File: src/rtl/regfile_access_ctrl_pkg.sv
// Shared types and constants for the register-file access controller.
// Holds the controller FSM encoding, the latched issue request layout
// and a population-count helper used by the busy scoreboard.
package regfile_access_ctrl_pkg;

  localparam int REG_W  = 32;
  localparam int ADDR_W = 5;
  localparam int NREG   = 1 << ADDR_W;
  localparam int CNT_W  = 6;

  typedef enum logic [1:0] {
    ST_IDLE = 2'd0,
    ST_READ = 2'd1,
    ST_HOLD = 2'd2
  } state_e;

  typedef struct packed {
    logic [ADDR_W-1:0] rs1;
    logic [ADDR_W-1:0] rs2;
    logic [ADDR_W-1:0] rd;
    logic              rs1_use;
    logic              rs2_use;
    logic              rd_use;
  } req_t;

  function automatic logic [CNT_W-1:0] popcount(input logic [NREG-1:0] v);
    logic [CNT_W-1:0] c;
    c = '0;
    for (int i = 0; i < NREG; i++) c = c + CNT_W'(v[i]);
    return c;
  endfunction

endpackage

File: src/rtl/regfile_access_ctrl_if.sv
// Issue, operand, writeback and register-file port bundle of the controller.
// master = upstream/environment side, slave = the controller itself.
// Purely wiring: no state, no latency.
interface regfile_access_ctrl_if;
  import regfile_access_ctrl_pkg::*;

  logic              iss_valid;
  logic              iss_ready;
  logic [ADDR_W-1:0] iss_rs1;
  logic [ADDR_W-1:0] iss_rs2;
  logic [ADDR_W-1:0] iss_rd;
  logic              iss_rs1_use;
  logic              iss_rs2_use;
  logic              iss_rd_use;

  logic              op_valid;
  logic              op_ready;
  logic [REG_W-1:0]  op_a;
  logic [REG_W-1:0]  op_b;
  logic [ADDR_W-1:0] op_rd;
  logic              op_rd_use;

  logic              wb_valid;
  logic [ADDR_W-1:0] wb_addr;
  logic [REG_W-1:0]  wb_data;

  logic              rf_rd0_en;
  logic              rf_rd1_en;
  logic [ADDR_W-1:0] rf_rd0_addr;
  logic [ADDR_W-1:0] rf_rd1_addr;
  logic [REG_W-1:0]  rf_rd0_data;
  logic [REG_W-1:0]  rf_rd1_data;

  logic              rf_wr_en;
  logic [ADDR_W-1:0] rf_wr_addr;
  logic [REG_W-1:0]  rf_wr_data;

  logic [CNT_W-1:0]  pending_cnt;
  logic              wb_err;

  modport master (
    output iss_valid, iss_rs1, iss_rs2, iss_rd, iss_rs1_use, iss_rs2_use, iss_rd_use,
    input  iss_ready,
    input  op_valid, op_a, op_b, op_rd, op_rd_use,
    output op_ready,
    output wb_valid, wb_addr, wb_data,
    input  rf_rd0_en, rf_rd1_en, rf_rd0_addr, rf_rd1_addr,
    output rf_rd0_data, rf_rd1_data,
    input  rf_wr_en, rf_wr_addr, rf_wr_data,
    input  pending_cnt, wb_err
  );

  modport slave (
    input  iss_valid, iss_rs1, iss_rs2, iss_rd, iss_rs1_use, iss_rs2_use, iss_rd_use,
    output iss_ready,
    output op_valid, op_a, op_b, op_rd, op_rd_use,
    input  op_ready,
    input  wb_valid, wb_addr, wb_data,
    output rf_rd0_en, rf_rd1_en, rf_rd0_addr, rf_rd1_addr,
    input  rf_rd0_data, rf_rd1_data,
    output rf_wr_en, rf_wr_addr, rf_wr_data,
    output pending_cnt, wb_err
  );

endinterface

File: src/rtl/regfile_access_ctrl_scoreboard.sv
// Busy scoreboard: one bit per architectural register plus a registered count.
// Latency: set/clear visible on busy_o and cnt_o the cycle after the request.
// No backpressure: set and clear are always applied; a same-cycle set beats a clear.
module regfile_scoreboard
  import regfile_access_ctrl_pkg::*;
(
  input  logic              clk,
  input  logic              reset_n,
  input  logic              set_en_i,
  input  logic [ADDR_W-1:0] set_addr_i,
  input  logic              clr_en_i,
  input  logic [ADDR_W-1:0] clr_addr_i,
  output logic [NREG-1:0]   busy_o,
  output logic [CNT_W-1:0]  cnt_o
);

  logic [NREG-1:0]  busy_q, busy_d;
  logic [CNT_W-1:0] cnt_q;

  // Clear first, then set, so an issue claiming the register being retired keeps it busy; x0 is never tracked.
  always_comb begin
    busy_d = busy_q;
    if (clr_en_i) busy_d[clr_addr_i] = 1'b0;
    if (set_en_i) busy_d[set_addr_i] = 1'b1;
    busy_d[0] = 1'b0;
  end

  // Busy vector and its population count move together so the count always matches busy_o.
  always_ff @(posedge clk) begin
    if (!reset_n) begin
      busy_q <= '0;
      cnt_q  <= '0;
    end else begin
      busy_q <= busy_d;
      cnt_q  <= popcount(busy_d);
    end
  end

  assign busy_o = busy_q;
  assign cnt_o  = cnt_q;

endmodule

File: src/rtl/regfile_access_ctrl.sv
// Issue-side register-file access: hazard check, operand read, writeback and busy tracking.
// Latency: accept in N, register-file read in N+1, operands valid from N+2.
// Backpressure: iss_ready low on hazard or while held operands wait on op_ready; writebacks never stall.
module regfile_access_ctrl
  import regfile_access_ctrl_pkg::*;
(
  input  logic                 clk,
  input  logic                 reset_n,
  regfile_access_ctrl_if.slave bus
);

  state_e           state_q, state_d;
  req_t             req_q, req_d;
  logic [REG_W-1:0] op_a_q, op_a_d, op_b_q, op_b_d;
  logic             wb_err_q, wb_err_d;
  logic [NREG-1:0]  busy;
  logic [CNT_W-1:0] cnt;
  logic             hazard, can_issue, accept, set_en;

  // RAW on used nonzero sources or WAW on a used nonzero destination; no writeback forwarding.
  always_comb begin
    hazard = 1'b0;
    if (bus.iss_rs1_use && bus.iss_rs1 != '0 && busy[bus.iss_rs1]) hazard = 1'b1;
    if (bus.iss_rs2_use && bus.iss_rs2 != '0 && busy[bus.iss_rs2]) hazard = 1'b1;
    if (bus.iss_rd_use  && bus.iss_rd  != '0 && busy[bus.iss_rd])  hazard = 1'b1;
  end

  assign can_issue     = (state_q == ST_IDLE) || (state_q == ST_HOLD && bus.op_ready);
  assign bus.iss_ready = reset_n && can_issue && !hazard;
  assign accept        = bus.iss_valid && bus.iss_ready;
  assign set_en        = accept && bus.iss_rd_use && bus.iss_rd != '0;

  // Next state, request latch and operand capture; a new accept overrides the HOLD->IDLE return.
  always_comb begin
    state_d = state_q;
    req_d   = req_q;
    op_a_d  = op_a_q;
    op_b_d  = op_b_q;
    case (state_q)
      ST_IDLE: ;
      ST_READ: begin
        op_a_d  = (req_q.rs1_use && req_q.rs1 != '0) ? bus.rf_rd0_data : '0;
        op_b_d  = (req_q.rs2_use && req_q.rs2 != '0) ? bus.rf_rd1_data : '0;
        state_d = ST_HOLD;
      end
      ST_HOLD: if (bus.op_ready) state_d = ST_IDLE;
      default: state_d = ST_IDLE;
    endcase
    if (accept) begin
      state_d       = ST_READ;
      req_d.rs1     = bus.iss_rs1;
      req_d.rs2     = bus.iss_rs2;
      req_d.rd      = bus.iss_rd;
      req_d.rs1_use = bus.iss_rs1_use;
      req_d.rs2_use = bus.iss_rs2_use;
      req_d.rd_use  = bus.iss_rd_use;
    end
  end

  // Writes to a register nobody is waiting on are flagged and the flag sticks until reset.
  always_comb begin
    wb_err_d = wb_err_q;
    if (bus.wb_valid && bus.wb_addr != '0 && !busy[bus.wb_addr]) wb_err_d = 1'b1;
  end

  // Controller state; reset drops any in-flight request.
  always_ff @(posedge clk) begin
    if (!reset_n) begin
      state_q  <= ST_IDLE;
      req_q    <= '0;
      op_a_q   <= '0;
      op_b_q   <= '0;
      wb_err_q <= 1'b0;
    end else begin
      state_q  <= state_d;
      req_q    <= req_d;
      op_a_q   <= op_a_d;
      op_b_q   <= op_b_d;
      wb_err_q <= wb_err_d;
    end
  end

  regfile_scoreboard u_sb (
    .clk        (clk),
    .reset_n    (reset_n),
    .set_en_i   (set_en),
    .set_addr_i (bus.iss_rd),
    .clr_en_i   (bus.wb_valid && reset_n),
    .clr_addr_i (bus.wb_addr),
    .busy_o     (busy),
    .cnt_o      (cnt)
  );

  // Outputs are forced quiet while reset is held, independent of the registered state.
  assign bus.rf_rd0_en   = reset_n && state_q == ST_READ && req_q.rs1_use;
  assign bus.rf_rd1_en   = reset_n && state_q == ST_READ && req_q.rs2_use;
  assign bus.rf_rd0_addr = req_q.rs1;
  assign bus.rf_rd1_addr = req_q.rs2;
  assign bus.op_valid    = reset_n && state_q == ST_HOLD;
  assign bus.op_a        = reset_n ? op_a_q : '0;
  assign bus.op_b        = reset_n ? op_b_q : '0;
  assign bus.op_rd       = reset_n ? req_q.rd : '0;
  assign bus.op_rd_use   = reset_n && req_q.rd_use;
  assign bus.rf_wr_en    = reset_n && bus.wb_valid && bus.wb_addr != '0;
  assign bus.rf_wr_addr  = bus.wb_addr;
  assign bus.rf_wr_data  = bus.wb_data;
  assign bus.pending_cnt = cnt;
  assign bus.wb_err      = wb_err_q;

endmodule

File: src/flat_wrapper.sv
// flat-port wrapper written by rule: the top's interface ports become plain ports
module regfile_access_ctrl_flat import regfile_access_ctrl_pkg::*;
  (clk, reset_n, bus_iss_valid, bus_iss_rs1, bus_iss_rs2, bus_iss_rd, bus_iss_rs1_use, bus_iss_rs2_use, bus_iss_rd_use, bus_iss_ready, bus_op_valid, bus_op_a, bus_op_b, bus_op_rd, bus_op_rd_use, bus_op_ready, bus_wb_valid, bus_wb_addr, bus_wb_data, bus_rf_rd0_en, bus_rf_rd1_en, bus_rf_rd0_addr, bus_rf_rd1_addr, bus_rf_rd0_data, bus_rf_rd1_data, bus_rf_wr_en, bus_rf_wr_addr, bus_rf_wr_data, bus_pending_cnt, bus_wb_err);
  regfile_access_ctrl_if bus_i ();
  input  logic clk;
  input  logic reset_n;
  input wire logic [$bits(bus_i.iss_valid)-1:0] bus_iss_valid;
  input wire logic [$bits(bus_i.iss_rs1)-1:0] bus_iss_rs1;
  input wire logic [$bits(bus_i.iss_rs2)-1:0] bus_iss_rs2;
  input wire logic [$bits(bus_i.iss_rd)-1:0] bus_iss_rd;
  input wire logic [$bits(bus_i.iss_rs1_use)-1:0] bus_iss_rs1_use;
  input wire logic [$bits(bus_i.iss_rs2_use)-1:0] bus_iss_rs2_use;
  input wire logic [$bits(bus_i.iss_rd_use)-1:0] bus_iss_rd_use;
  output wire logic [$bits(bus_i.iss_ready)-1:0] bus_iss_ready;
  output wire logic [$bits(bus_i.op_valid)-1:0] bus_op_valid;
  output wire logic [$bits(bus_i.op_a)-1:0] bus_op_a;
  output wire logic [$bits(bus_i.op_b)-1:0] bus_op_b;
  output wire logic [$bits(bus_i.op_rd)-1:0] bus_op_rd;
  output wire logic [$bits(bus_i.op_rd_use)-1:0] bus_op_rd_use;
  input wire logic [$bits(bus_i.op_ready)-1:0] bus_op_ready;
  input wire logic [$bits(bus_i.wb_valid)-1:0] bus_wb_valid;
  input wire logic [$bits(bus_i.wb_addr)-1:0] bus_wb_addr;
  input wire logic [$bits(bus_i.wb_data)-1:0] bus_wb_data;
  output wire logic [$bits(bus_i.rf_rd0_en)-1:0] bus_rf_rd0_en;
  output wire logic [$bits(bus_i.rf_rd1_en)-1:0] bus_rf_rd1_en;
  output wire logic [$bits(bus_i.rf_rd0_addr)-1:0] bus_rf_rd0_addr;
  output wire logic [$bits(bus_i.rf_rd1_addr)-1:0] bus_rf_rd1_addr;
  input wire logic [$bits(bus_i.rf_rd0_data)-1:0] bus_rf_rd0_data;
  input wire logic [$bits(bus_i.rf_rd1_data)-1:0] bus_rf_rd1_data;
  output wire logic [$bits(bus_i.rf_wr_en)-1:0] bus_rf_wr_en;
  output wire logic [$bits(bus_i.rf_wr_addr)-1:0] bus_rf_wr_addr;
  output wire logic [$bits(bus_i.rf_wr_data)-1:0] bus_rf_wr_data;
  output wire logic [$bits(bus_i.pending_cnt)-1:0] bus_pending_cnt;
  output wire logic [$bits(bus_i.wb_err)-1:0] bus_wb_err;
  assign bus_i.iss_valid = bus_iss_valid;
  assign bus_i.iss_rs1 = bus_iss_rs1;
  assign bus_i.iss_rs2 = bus_iss_rs2;
  assign bus_i.iss_rd = bus_iss_rd;
  assign bus_i.iss_rs1_use = bus_iss_rs1_use;
  assign bus_i.iss_rs2_use = bus_iss_rs2_use;
  assign bus_i.iss_rd_use = bus_iss_rd_use;
  assign bus_iss_ready = bus_i.iss_ready;
  assign bus_op_valid = bus_i.op_valid;
  assign bus_op_a = bus_i.op_a;
  assign bus_op_b = bus_i.op_b;
  assign bus_op_rd = bus_i.op_rd;
  assign bus_op_rd_use = bus_i.op_rd_use;
  assign bus_i.op_ready = bus_op_ready;
  assign bus_i.wb_valid = bus_wb_valid;
  assign bus_i.wb_addr = bus_wb_addr;
  assign bus_i.wb_data = bus_wb_data;
  assign bus_rf_rd0_en = bus_i.rf_rd0_en;
  assign bus_rf_rd1_en = bus_i.rf_rd1_en;
  assign bus_rf_rd0_addr = bus_i.rf_rd0_addr;
  assign bus_rf_rd1_addr = bus_i.rf_rd1_addr;
  assign bus_i.rf_rd0_data = bus_rf_rd0_data;
  assign bus_i.rf_rd1_data = bus_rf_rd1_data;
  assign bus_rf_wr_en = bus_i.rf_wr_en;
  assign bus_rf_wr_addr = bus_i.rf_wr_addr;
  assign bus_rf_wr_data = bus_i.rf_wr_data;
  assign bus_pending_cnt = bus_i.pending_cnt;
  assign bus_wb_err = bus_i.wb_err;
  regfile_access_ctrl u_core (.clk(clk), .reset_n(reset_n), .bus(bus_i));
endmodule
File: config.mk
export PLATFORM = asap7
export DESIGN_NAME = regfile_access_ctrl_flat
export DESIGN_NICKNAME = d
export VERILOG_FILES = /design/src/rtl/regfile_access_ctrl_pkg.sv /design/src/rtl/regfile_access_ctrl_if.sv /design/src/rtl/regfile_access_ctrl_scoreboard.sv /design/src/rtl/regfile_access_ctrl.sv /design/src/flat_wrapper.sv
export SDC_FILE = /design/constraint.sdc
export NUM_CORES = 1
export LEC_CHECK = 0
export ABC_AREA = 1
export CORE_UTILIZATION = 43
export CORNER = TC
export DETAILED_ROUTE_END_ITERATION = 12
export DONT_BUFFER_PORTS = 1
export PLACE_DENSITY = 0.58
export REMOVE_ABC_BUFFERS = 1
export SLEW_MARGIN = 5
export SYNTH_ARGS = -nofsm -noshare
export SYNTH_HDL_FRONTEND = slang
export SYNTH_SLANG_ARGS = --single-unit
File: constraint.sdc
# times in ps, capacitances in fF
create_clock -name clk -period 1020 [get_ports clk]
set_input_delay 51 -clock clk [delete_from_list [all_inputs] [get_ports clk]]
set_output_delay 51 -clock clk [all_outputs]
set_load 2 [all_outputs]
=== After elaboration in Yosys (flattened, before gate mapping) ===
Cells that the tools add are included.

* Divide/modulo/power cells: 0
* Bitwise operators: 5
* Equality and inequality tests: 5
* Multipliers: 0
* Magnitude comparators: 6
* Multiplexer cells: 25
* Add/sub/neg operators: 30
* Shifts and indexed selects: 0
* Reductions and logical operators: 38

{| class="wikitable"
|+ Operators by type and width
! cell !! count
|-
| 32-bit 2-to-1 mux || 6
|-
| 6-bit by 1-bit adder with 6-bit output || 25
|-
| 32-bit bitwise AND || 1
|-
| 32-bit inverter || 1
|-
| 32-bit OR || 1
|-
| 5-bit nonzero test || 6
|-
| 1-bit logical AND || 25
|-
| 5-bit by 6-bit < comparator with 1-bit output, second input constant || 4
|-
| 1-bit binary-select mux with 5-bit select || 4
|-
| 1-bit demux with 5-bit select || 2
|-
| 5-bit by 1-bit greater-or-equal comparator with 1-bit output, second input constant || 2
|-
| 1-bit 2-to-1 mux || 10
|-
| 5-bit by 1-bit adder with 6-bit output || 1
|-
| 2-bit case mux with 3 select lines || 1
|-
| 4-bit by 1-bit adder with 5-bit output || 1
|-
| 5-bit 2-to-1 mux || 1
|-
| 3-bit by 1-bit adder with 4-bit output || 1
|-
| 2-bit AND reduction || 2
|-
| 2-bit by 1-bit adder with 3-bit output || 1
|-
| 3-bit by 2-bit != test with 1-bit output, second input constant || 1
|-
| 1-bit by 1-bit adder with 2-bit output || 1
|-
| 2-bit by 1-bit equality test with 1-bit output, second input constant || 1
|-
| 2-bit equality test, second input constant || 1
|-
| 1-bit logical NOT || 2
|-
| other kinds (7) || 8
|}

* Memory bits (read-only): 0
* Memory bits (writable): 0
* Memories: 0
* Bits in latches: 0
* Flip-flop bits (word level): 123
* Output and inout port bits: 129
* Input bits: 124
* Word-level logic and storage cells: 123

=== Longest topological paths before layout ===
Gate-level depths: netlist (run 1).

* Depth after elaboration: 42
* Mapped depth: 33
* Depth with buffers taken out: 30

=== By module ===
A second synthesis (run 1) with hierarchy kept.

* Cells, all modules: 1,137
* Area, all modules: 134.486 µm²

{| class="wikitable"
|+ Modules (own cells, without submodules)
! module !! area an instance (µm²) !! seq. area each (µm²) !! instances !! cells each
|-
| regfile_access_ctrl || 96.447 || 24.786 || 1 || 818
|-
| regfile_scoreboard || 38.039 || 10.498 || 1 || 319
|}

=== Worst setup path before layout (run 1) ===
Ideal clock, no wire load.

* Path type: input -> register
* Start: in bus_iss_rs1[0]
* End: reg u_core.u_sb.cnt_q[2], in the netlist u_core.u_sb.cnt_o[2]
* Data required time: 1,001.5 ps
* Setup time: 18.5 ps
* Path buffers: 3
* Cell stages on the path: 31
* Path slack: 149.6 ps
* Arrival: 851.9 ps
* Path through: BUFx4f -> INVx3 -> BUFx6f -> NAND2x1 -> AO21x1 -> NAND3x1 -> AOI21x1 -> NAND2x1 -> NAND2x1 -> NAND3x2 -> NOR2x2 -> BUFx4f -> NAND3x1 -> NAND2x1 -> FAx1 -> INVx1 -> FAx1 -> INVx1 -> FAx1 -> INVx1 -> FAx1 -> INVx1 -> FAx1 -> INVx1 -> FAx1 -> INVx1 -> FAx1 -> INVx1 -> FAx1 -> FAx1 -> AND2x2

* Word-level cells in the longest chain between the ends: 42

{| class="wikitable"
|+ Ends and longest elaborated chain
! what !! RTL line !! text
|-
| start: declaration || flat_wrapper.sv:8 || <nowiki>input wire logic [$bits(bus_i.iss_rs1)-1:0] bus_iss_rs1;</nowiki>
|-
| 1-bit binary-select mux with 5-bit select / 5-bit nonzero test (equally long branches) || regfile_access_ctrl.sv:23 || <nowiki>if (bus.iss_rs1_use && bus.iss_rs1 != '0 && busy[bus.iss_rs1]) hazard = 1'b1;</nowiki>
|-
| 1-bit 2-to-1 mux (implied by the code) / 1-bit logical AND (equally long branches) || regfile_access_ctrl.sv:23 ||
|-
| 1-bit logical AND * || regfile_access_ctrl.sv:23 ||
|-
| 1-bit 2-to-1 mux * || regfile_access_ctrl.sv:23 ||
|-
| 1-bit 2-to-1 mux * || regfile_access_ctrl.sv:24 || <nowiki>if (bus.iss_rs2_use && bus.iss_rs2 != '0 && busy[bus.iss_rs2]) hazard = 1'b1;</nowiki>
|-
| 1-bit 2-to-1 mux * || regfile_access_ctrl.sv:25 || <nowiki>if (bus.iss_rd_use && bus.iss_rd != '0 && busy[bus.iss_rd]) hazard = 1'b1;</nowiki>
|-
| 1-bit logical NOT * || regfile_access_ctrl.sv:29 || <nowiki>assign bus.iss_ready = reset_n && can_issue && !hazard;</nowiki>
|-
| 1-bit logical AND * || regfile_access_ctrl.sv:29 ||
|-
| [3 not listed] || -- ||
|-
| 32-bit 2-to-1 mux * || regfile_access_ctrl_scoreboard.sv:24 || <nowiki>if (set_en_i) busy_d[set_addr_i] = 1'b1;</nowiki>
|-
| via u_core.u_sb.busy_d[2] || regfile_access_ctrl_scoreboard.sv:17 || <nowiki>logic [NREG-1:0] busy_q, busy_d;</nowiki>
|-
| 1-bit by 1-bit adder with 2-bit output * || regfile_access_ctrl_pkg.sv:29 || <nowiki>for (int i = 0; i < NREG; i++) c = c + CNT_W'(v[i]);</nowiki>
|-
| 2-bit by 1-bit adder with 3-bit output * || regfile_access_ctrl_pkg.sv:29 ||
|-
| 3-bit by 1-bit adder with 4-bit output * || regfile_access_ctrl_pkg.sv:29 ||
|-
| 4-bit by 1-bit adder with 5-bit output * || regfile_access_ctrl_pkg.sv:29 ||
|-
| 5-bit by 1-bit adder with 6-bit output * || regfile_access_ctrl_pkg.sv:29 ||
|-
| 6-bit by 1-bit adder with 6-bit output * (25 in series) || regfile_access_ctrl_pkg.sv:29 ||
|-
| end signal: assignment || regfile_access_ctrl_scoreboard.sv:35 || <nowiki>cnt_q <= popcount(busy_d);</nowiki>
|-
| end: declaration || regfile_access_ctrl_scoreboard.sv:18 || <nowiki>logic [CNT_W-1:0] cnt_q;</nowiki>
|}

The timed path passes the listed nets; every way through them passes the cells marked *. The select of a mux whose other input is x is not followed.
A chain may end at the register's enable or synchronous reset.

=== Worst setup path in the final report (run 1) ===
* Start: reg u_core.u_sb.busy_q[9], in the netlist u_core.u_sb.busy_o[9]
* End: reg u_core.u_sb.cnt_q[2], in the netlist u_core.u_sb.cnt_o[2]

* Word-level cells in the longest chain between the ends: 42

{| class="wikitable"
|+ Ends and longest elaborated chain
! what !! RTL line !! text
|-
| start: declaration || regfile_access_ctrl_scoreboard.sv:17 ||
|-
| start signal: assignment || regfile_access_ctrl_scoreboard.sv:34 || <nowiki>busy_q <= busy_d;</nowiki>
|-
| 1-bit binary-select mux with 5-bit select || regfile_access_ctrl.sv:23 ||
|-
| 1-bit 2-to-1 mux (implied by the code) || regfile_access_ctrl.sv:23 ||
|-
| 1-bit logical AND || regfile_access_ctrl.sv:23 ||
|-
| 1-bit 2-to-1 mux || regfile_access_ctrl.sv:23 ||
|-
| 1-bit 2-to-1 mux || regfile_access_ctrl.sv:24 ||
|-
| 1-bit 2-to-1 mux || regfile_access_ctrl.sv:25 ||
|-
| 1-bit logical NOT || regfile_access_ctrl.sv:29 ||
|-
| 1-bit logical AND || regfile_access_ctrl.sv:29 ||
|-
| [3 not listed] || -- ||
|-
| 32-bit 2-to-1 mux * || regfile_access_ctrl_scoreboard.sv:24 ||
|-
| 1-bit by 1-bit adder with 2-bit output || regfile_access_ctrl_pkg.sv:29 ||
|-
| 2-bit by 1-bit adder with 3-bit output || regfile_access_ctrl_pkg.sv:29 ||
|-
| 3-bit by 1-bit adder with 4-bit output || regfile_access_ctrl_pkg.sv:29 ||
|-
| 4-bit by 1-bit adder with 5-bit output || regfile_access_ctrl_pkg.sv:29 ||
|-
| 5-bit by 1-bit adder with 6-bit output || regfile_access_ctrl_pkg.sv:29 ||
|-
| 6-bit by 1-bit adder with 6-bit output (24 in series) || regfile_access_ctrl_pkg.sv:29 ||
|-
| 6-bit by 1-bit adder with 6-bit output * || regfile_access_ctrl_pkg.sv:29 ||
|}

Every way passes the cells marked *; elsewhere a longest branch is shown, timed or not. The select of a mux whose other input is x is not followed.

==> results of run 1 <==
-- worst reg2reg max path: cells and delay by family (launching register included) --
family	cells	stage delay [ps]
fa+ha+maj	9	417
flops	1	68
simple gates	9	207
buf+inv	8	185
compound gates	3	45
-- stage by stage --
stage	TNS (ps)	instance area [µm²]	std cells
after detailed placement	0	112	977
final	0	137	1245
after global placement	0	112	977
after global routing	0	137	1245
after CTS	0	134	1198
after floorplan	-304	108	850
-- power groups by stage --
stage	clock, mW	sequential [mW]	combinational (mW)
3_5_place_dp	0	0.152	0.0311
2_1_floorplan	0	0.152	0.0264
6_report	0.187	0.147	0.0431
4_1_cts	0.189	0.147	0.0400
5_1_grt	0.193	0.147	0.0451
3_3_place_gp	0	0.152	0.0312
-- final cells by class --
class	count	area share [%]
multi-input cells	618	49.4
flip-flops and latches	121	25.8
tie cells	1	0.0319
clock buffers	20	3.42
clock inverters	12	2.16
inverters	110	3.68
repair buffers	243	13.0
well taps	120	2.55
-- metal layers --
metal  vias up  global-route usage [%]
M7           -                       0
M6           0                    1.32
M5          38                    3.73
M4         211                    3.35
M3         544                    20.6
M2        4896                    24.9
M1        3361                       -
-- layout by cell type (no fill, tap or decap), types with 2 or more instances in the layout --
master        count
BUFx2           236
OA21x2            9
CKINVDCx5p33      4
OR3x1             3
BUFx24            3
NAND3x1          33
BUFx3             7
AO22x1           75
AND3x1           42
INVx4             2
NOR2x2            2
AND2x2           25
AOI21x1          77
OAI21x1          48
OR4x1             2
XOR2x2            5
NAND2x1         111
INVx5             2
NOR2x1          106
AO21x1           45
FAx1             24
BUFx10           16
AO221x1           4
INVx8             3
CKINVDCx6p67      2
INVx3             3
INVx1           104
AOI22x1           3
DFFHQNx1        121
-- registers in the layout, summed over array words and instances (netlist names) --
name and count:
u_core.u_sb.cnt_o 5, u_core.state_q 2, u_core.u_sb.busy_o 31, u_core.bus.rf_rd1_addr 5, u_core.bus.wb_err 1, u_core.op_b_q 32
u_core.op_a_q 32, u_core.bus.rf_rd0_addr 5, u_core.req_q 8
-- kinds of logic (layout without fill, tap and decap cells) --
group | count (synthesis) | count (layout) | share of synthesized area (%)
AND/OR/NAND/NOR | 325 | 325 | 26.8
AO/OA/AOI/OAI | 263 | 263 | 26.3
buffers and inverters | 211 | 385 | 11.6
flip-flops | 121 | 121 | 30.3
adder cells (fa/ha/maj) | 25 | 25 | 4.32
XOR/XNOR | 5 | 5 | 0.689
other | 1 | 1 | 0.0376
-- final timing paths --
check	from	endpoint	slack [ps]	depth (start not counted)
setup / recovery	u_core.u_sb.busy_o[9]	u_core.u_sb.cnt_o[2]	80	29
hold / removal	bus_rf_rd1_data[23]	u_core.op_b_q[23]	2	3
setup reg to reg	u_core.u_sb.busy_o[9]	u_core.u_sb.cnt_o[2]	80	29
hold reg to reg	u_core.req_q[1]	u_core.req_q[1]	51	1
==> results.json, run 1 <==
{
  "crit_top_cell": "FAx1",
  "cts_resized": 0,
  "worstMarginPinSlew_ps": 279,
  "synthTopCellsByCount": "DFFHQNx1, NAND2x1, NOR2x1, INVx1, BUFx2",
  "min_period_ps": 940,
  "fin_worst_skew_ps": 9.40,
  "gp_congestion": 0.544,
  "start_util_pct": 43.8,
  "p_seq_share_pct": 39.0,
  "syn_area_per_cell_um2": 0.122,
  "whs_ps": 1.55,
  "synthToLayoutAreaGrowth_pct": 17.6,
  "top_layer": "M6",
  "drive_gt1_share_pct": 28.9,
  "insertion_delay_ps": 88,
  "ys_async_sr_fraction_pct": 0,
  "synth_cells": 951,
  "p_comb_share_pct": 11.4,
  "grt_pass1_vias": 8323,
  "clkSlewWorstSetupHoldPaths_ps": 17,
  "yosysMostFrequentCell": "DFFHQNx1",
  "io_buffers": 0,
  "postCtsSetupBuffers": 0,
  "wl_m4_um": 294,
  "vias": 9050,
  "cts_root_buf": "BUFx4",
  "multi_input_area_um2": 67.6,
  "ant_nets": 0,
  "critical_path_class": "register to register",
  "grt_setup_unrepaired": "false",
  "ctsHoldBuffers": 189,
  "cts.htree.levels": 4,
  "clockPowerShare_pct": 49.6,
  "end_kind": "register",
  "cts_buffers": 17,
  "synthTopCellsByArea": "DFFHQNx1, AO22x1, NAND2x1, NOR2x1, AOI21x1",
  "worst_setup_path_start_kind": "register",
  "ys.flop_type": "DFFHQNx1",
  "register_area_um2": 35.3,
  "routed_wirelength_um": 3190,
  "power.density_mw_per_mm2": 2750,
  "relSlewSlack_pct": 12.7,
  "yosys_warnings": 1,
  "synth_top_cell_by_area": "DFFHQNx1",
  "power.internal_mw": 0.269,
  "io_pins": 253,
  "firstDrtPassIters": 3,
  "cpLargestDelayFamily": "adder cells",
  "status": "complete, no violations",
  "cpPeakStageDelay_ps": 72,
  "hold_path.class": "input pin to register",
  "fillers": 1396,
  "slew_violations": 0,
  "drt-m2-wl_um": 1200,
  "synth_seq_cells": 121,
  "crit_fanout": 12,
  "final_nets": 1260,
  "path_buf_inv": 8,
  "hold_viol_final": 0,
  "track_usage_pct": 10.9,
  "p_switching_mw": 0.108,
  "p_leak_nw": 123,
  "setup_viol": 0,
  "grt_pass1_wl_um": 4640,
  "critical_path_required_ps": 1091,
  "seq_area_frac_synth_pct": 30.3,
  "die_h_um": 18.5,
  "maxCapViolations": 0,
  "min_period_over_period_pct": 92.1,
  "sw_frac_of_total_pct": 28.6,
  "wire_per_inst_um": 2.56,
  "die_area_um2": 341,
  "core_um2": 266,
  "syn-cell-area_um2": 116,
  "setup_ws_ps": 80.3,
  "grt_max_degree": 75,
  "drc_errors": 0,
  "cts_tree": "done",
  "drt_iter0_drc": 182,
  "rows": 60,
  "power_mw": 0.377,
  "overflow": 0,
  "ys_types": 32,
  "clk_path_buf_depth": 2,
  "synth_top_cell_area_share_pct": 30.3,
  "dp_slack_ps": 64.7,
  "worstPathArrival_ps": 1011,
  "num_antenna_cells": 0,
  "fp.dieW_um": 18.5,
  "m3WireLength_um": 1450,
  "cp_slowest_cell": "FAx1",
  "viasPerCell": 7.27,
  "max_freq_mhz": 1060,
  "dp_hpwl_um": 2200,
  "vdd_drop_max_mv": 1.62,
  "cts_sinks": 121,
  "fin_util_pct": 51.5
}
Note: power is estimated with default switching activity, not from simulation.
==> inputs of run 2 (changes only) <==
Settings changed: CELL_PAD_IN_SITES_DETAIL_PLACEMENT set to 0, CELL_PAD_IN_SITES_GLOBAL_PLACEMENT set to 2, CORE_UTILIZATION 43 to 39, PLACE_DENSITY 0.58 to 0.8.
==> run 2 against run 1 <==
Setup slack got worse by 9.2 ps; sequential share of layout area decreased by 0.079 points; highest routed layer unchanged; critical endpoint unchanged; critical path depth did not move; wire length up 2.4%; count of clock-buffer cells in the layout increased by 5; global-route usage decreased by 0.71 points.
==> results.json, run 2 (synthesized netlist as in run 1, its figures left out) <==
{
  "status": "complete, no violations",
  "p_leak_nw": 124,
  "holdPathEnd": "u_core.u_sb.busy_o[23]",
  "drc_errors": 0,
  "final_cells": 1252,
  "max_freq_mhz": 1050,
  "sw_frac_of_total_pct": 25.4,
  "die_h_um": 19.3,
  "critical_path_required_ps": 1089,
  "cts.htree.levels": 4,
  "clockPowerShare_pct": 51.7,
  "timing.rr.start": "u_core.u_sb.busy_o[5]",
  "setup_ws_ps": 71.1,
  "io_buffers": 0,
  "final_nets": 1261,
  "routed_wirelength_um": 3270,
  "die_area_um2": 372,
  "io_pins": 253,
  "slew_violations": 0,
  "drive_gt1_share_pct": 29.0,
  "crit_top_cell": "FAx1",
  "cpPeakStageDelay_ps": 75,
  "cts_buffers": 17,
  "vias": 9077,
  "hold_path.class": "input pin to register",
  "ant_nets": 0,
  "cts_tree": "done",
  "cts_root_buf": "BUFx4",
  "num_antenna_cells": 0,
  "firstDrtPassIters": 4,
  "crit_fanout": 14,
  "power.internal_mw": 0.294,
  "overflow": 0,
  "min_period_over_period_pct": 93.0,
  "p_comb_share_pct": 11.0,
  "clk_path_buf_depth": 2,
  "cts_resized": 0,
  "hp-start": "bus_iss_rd[1]",
  "dp_hpwl_um": 2270,
  "register_area_um2": 35.3,
  "hold_viol_final": 0,
  "min_period_ps": 949,
  "track_usage_pct": 10.2,
  "synthToLayoutAreaGrowth_pct": 18.0,
  "grt_setup_unrepaired": "false",
  "p_switching_mw": 0.100,
  "rows": 63,
  "final_cell_mix": "BUFx2, DFFHQNx1, NAND2x1",
  "drt-m2-wl_um": 1230,
  "end_kind": "register",
  "clkSlewWorstSetupHoldPaths_ps": 16,
  "grt_max_degree": 56,
  "setup_viol": 0,
  "fin_worst_skew_ps": 8.43,
  "drt_iter0_drc": 168,
  "core_um2": 293,
  "viasPerCell": 7.25,
  "fillers": 1430,
  "maxCapViolations": 0,
  "critical_path_class": "register to register",
  "insertion_delay_ps": 85,
  "wl_m4_um": 285,
  "grt_pass1_vias": 8329,
  "m3WireLength_um": 1500,
  "worst_setup_path_start_kind": "register",
  "start_util_pct": 39.7,
  "multi_input_area_um2": 67.6,
  "fp.dieW_um": 19.3,
  "worstMarginPinSlew_ps": 218,
  "r2r_cells": 29,
  "wire_per_inst_um": 2.61,
  "dp_slack_ps": 66.1,
  "r2r_end": "u_core.u_sb.cnt_o[2]",
  "worstPathArrival_ps": 1018,
  "cp-startpoint": "u_core.u_sb.busy_o[5]",
  "grt_pass1_wl_um": 4690,
  "power.density_mw_per_mm2": 2870,
  "p_seq_share_pct": 37.3,
  "hold_depth": 3,
  "r2r_slack_ps": 71,
  "dp.cells": 983,
  "cp_slowest_cell": "FAx1",
  "final_common_cell": "BUFx2",
  "relSlewSlack_pct": 32.0,
  "gp_congestion": 0.577,
  "vdd_drop_max_mv": 1.71,
  "cts_sinks": 121
}
-- run 2: cell count changes in the layout (fill, tap and decap cells not counted), sizes merged --
cell,change
BUF,+6
CKINVDC,-3
INV,-2
-- run 2: worst max-delay path by stage --
stage | end | slack (ps) | cells past startpoint
2_1_floorplan | u_core.u_sb.cnt_o[3] | -92 | 26
3_5_place_dp | u_core.u_sb.cnt_o[2] | 66 | 28
5_1_grt | u_core.u_sb.cnt_o[2] | 15 | 29
6_report | u_core.u_sb.cnt_o[2] | 71 | 29
3_3_place_gp | u_core.u_sb.cnt_o[2] | 67 | 28
4_1_cts | u_core.u_sb.cnt_o[2] | 69 | 29
-- run 2: worst max-delay path: cells and delay by family (launching register included) --
kind,cells,cell delay (ps)
adder cells (fa/ha/maj),9,432
AND/OR/NAND/NOR,9,214
buffers and inverters,8,168
flip-flops,1,65
AO/OA/AOI/OAI,3,44
-- run 2: timing repair --
action | 4_1_cts | 5_1_grt
endpoints found under the hold margin | 85 | 56
hold buffers | 181 | 56
setup buffers | 0 | 0
-- run 2: layout make-up --
cell class              count  share of cell area [%]
clock buffers              25                    4.43
clock inverters             7                    1.22
inverters                 110                    3.67
multi-input cells         618                    49.2
flip-flops and latches    121                    25.7
well taps                 126                    2.67
tie cells                   1                  0.0318
repair buffers            244                    13.1
-- run 2: power by group through the flow --
| stage | registers (mW) | logic (mW) | clock network (mW) |
|---|---|---|---|
| 2_1_floorplan | 0.152 | 0.0264 | 0 |
| 3_3_place_gp | 0.152 | 0.0316 | 0 |
| 3_5_place_dp | 0.152 | 0.0315 | 0 |
| 4_1_cts | 0.147 | 0.0398 | 0.206 |
| 5_1_grt | 0.147 | 0.0455 | 0.210 |
| 6_report | 0.147 | 0.0435 | 0.204 |
-- run 2: metrics by stage --
stage	hold WS (ps)	power [mW]	setup TNS, ps	utilization [%]	instance area, µm²
6_report	2.36	0.395	0	46.9	137
5_1_grt	-0.496	0.403	0	46.9	137
4_1_cts	0.0781	0.393	0	45.5	133
3_5_place_dp	51.8	0.184	0	38.3	112
3_3_place_gp	51.5	0.184	0	38.3	112
2_1_floorplan	50.3	0.178	-304	-	108
-- run 2: per-layer routing --
layer	vias up	part of all wire, %	GRT usage [%]
M1	3362	-	-
M5	38	6.2	3.05
M6	0	1.2	1.24
M2	4916	38	22.9
M7	-	0	0
M3	541	46	19.8
M4	220	8.7	3.19
==> inputs of run 3 (changes only) <==
Clock period 1020 ps to 950 ps, I/O delays scaled along.
==> run 3 against run 2 <==
Sequential share of layout area about the same; cell area about the same; count of clock-buffer cells in the layout down 7; register-to-register slack worse by 19 ps; total power down 3.6%; utilization about the same; non-clock buffer count up 19; maximum frequency up 5.6%; sequential power up 7%; clock skew up 1.8 ps; largest power group unchanged; flip-flop and latch count unchanged.
==> results.json, run 3 (synthesized netlist as in run 1, its figures left out) <==
{
  "firstDrtPassIters": 3,
  "drt-m2-wl_um": 1240,
  "final_cell_mix": "BUFx2, DFFHQNx1, NAND2x1",
  "start_util_pct": 39.7,
  "clkSlewWorstSetupHoldPaths_ps": 16,
  "gp_congestion": 0.569,
  "finalSetupTns_ps": 0,
  "worstMarginPinSlew_ps": 215,
  "viasPerCell": 7.13,
  "dp_slack_ps": 38.2,
  "holdPathEnd": "u_core.u_sb.busy_o[27]",
  "setup_viol": 0,
  "die_h_um": 19.3,
  "io_pins": 253,
  "worst_setup_path_start_kind": "register",
  "final_common_cell": "BUFx2",
  "r2r_cells": 31,
  "cpPeakStageDelay_ps": 70,
  "die_area_um2": 372,
  "cts.htree.levels": 4,
  "fin_util_pct": 46.9,
  "overflow": 0,
  "r2r_end": "u_core.u_sb.cnt_o[2]",
  "vias": 9068,
  "cts_sinks": 121,
  "grt_pass1_vias": 8369,
  "power.density_mw_per_mm2": 2770,
  "routed_wirelength_um": 3280,
  "r2r_slack_ps": 52,
  "hold_depth": 3,
  "drive_gt1_share_pct": 30.3,
  "final_nets": 1280,
  "timing.rr.start": "u_core.u_sb.busy_o[7]",
  "m3WireLength_um": 1530,
  "maxCapViolations": 0,
  "end_kind": "register",
  "min_period_ps": 898,
  "wl_m4_um": 276,
  "min_period_over_period_pct": 94.6,
  "whs_ps": 2.35,
  "p_leak_nw": 124,
  "hold_path.class": "input pin to register",
  "drt_iter0_drc": 148,
  "vdd_drop_max_mv": 1.27,
  "ant_nets": 0,
  "hold_viol_final": 0,
  "worstPathArrival_ps": 968,
  "wire_per_inst_um": 2.58,
  "critical_path_required_ps": 1020,
  "crit_fanout": 9,
  "synthToLayoutAreaGrowth_pct": 18.0,
  "insertion_delay_ps": 86,
  "io_buffers": 0,
  "num_antenna_cells": 0,
  "grt_pass1_wl_um": 4720,
  "track_usage_pct": 10.3,
  "core_um2": 293,
  "setup_ws_ps": 51.7,
  "rows": 63,
  "critical_path_class": "register to register",
  "slew_violations": 0,
  "crit_top_cell": "FAx1",
  "cts_root_buf": "BUFx4",
  "cts_buffers": 17,
  "fin_worst_skew_ps": 10.3,
  "cp_slowest_cell": "DFFHQNx1",
  "grt_setup_unrepaired": "true",
  "clk_path_buf_depth": 2,
  "status": "complete, no violations",
  "cts_tree": "done",
  "max_freq_mhz": 1110,
  "hp-start": "bus_iss_rd[1]",
  "grt_max_degree": 68,
  "cp-startpoint": "u_core.u_sb.busy_o[7]",
  "fp.dieW_um": 19.3,
  "dp_hpwl_um": 2270,
  "relSlewSlack_pct": 32.9,
  "drc_errors": 0
}
## run 3: cell types whose count changed in the layout (fill, tap and decap cells not counted)
cell,change
BUFx6f,+1
BUFx4f,-1
INVx1,-2
BUFx10,-2
INVx5,+2
INVx8,+2
INVx2,+2
BUFx3,+10
BUFx2,+8
INVx3,+3
BUFx24,-4
## run 3: layout make-up
| cell class | instances | area, µm² |
|---|---|---|
| Sequential cell | 121 | 35.3 |
| Clock inverter | 14 | 2.39 |
| Multi-Input combinational cell | 618 | 67.6 |
| Tie cell | 1 | 0.0437 |
| Tap cell | 126 | 3.67 |
| Clock buffer | 18 | 3.81 |
| Inverter | 110 | 5.07 |
| Fill cell | 1486 | 156 |
| Timing Repair Buffer | 263 | 19.6 |
## run 3: worst max path at each step
stage,slack [ps],to
3_5_place_dp,38,u_core.u_sb.cnt_o[2]
5_1_grt,-7,u_core.u_sb.cnt_o[2]
4_1_cts,39,u_core.u_sb.cnt_o[2]
2_1_floorplan,-158,u_core.u_sb.cnt_o[3]
6_report,52,u_core.u_sb.cnt_o[2]
3_3_place_gp,40,u_core.u_sb.cnt_o[2]
## run 3: power by group
| part | switching, mW | internal (mW) |
|---|---|---|
| Clock | 0.0796 | 0.0940 |
| Combinational | 0.0292 | 0.0195 |
| Sequential | 0.00214 | 0.156 |
| Total | 0.111 | 0.269 |
## run 3: critical path, delay by kind of cell, from the launching register on
kind | cells | cell delay [ps]
flip-flops | 1 | 70
buffers and inverters | 10 | 208
adder cells (fa/ha/maj) | 9 | 375
AND/OR/NAND/NOR | 9 | 181
AO/OA/AOI/OAI | 3 | 43
## run 3: routing by layer
layer,global-route usage (%),part of all wire (%),up-vias
M1,-,-,3400
M3,20.3,47,504
M5,2.90,6.0,34
M4,3.26,8.4,208
M2,23.1,38,4922
M7,0,0,-
M6,1.24,1.2,0
## run 3: metrics by stage
stage	cells	cell area [µm²]	power [mW]
after detailed placement	991	113	0.198
after global routing	1271	137	0.389
after floorplan	850	108	0.191
after CTS	1228	134	0.379
final	1271	137	0.380
after global placement	991	113	0.198
## run 3: repair_timing
item / CTS / global route
setup buffers: 0 / 3
endpoints found under the hold margin: 87 / 44
gates resized for setup: 0 / 2
setup endpoints to repair: 0 / 3
hold buffers: 205 / 40
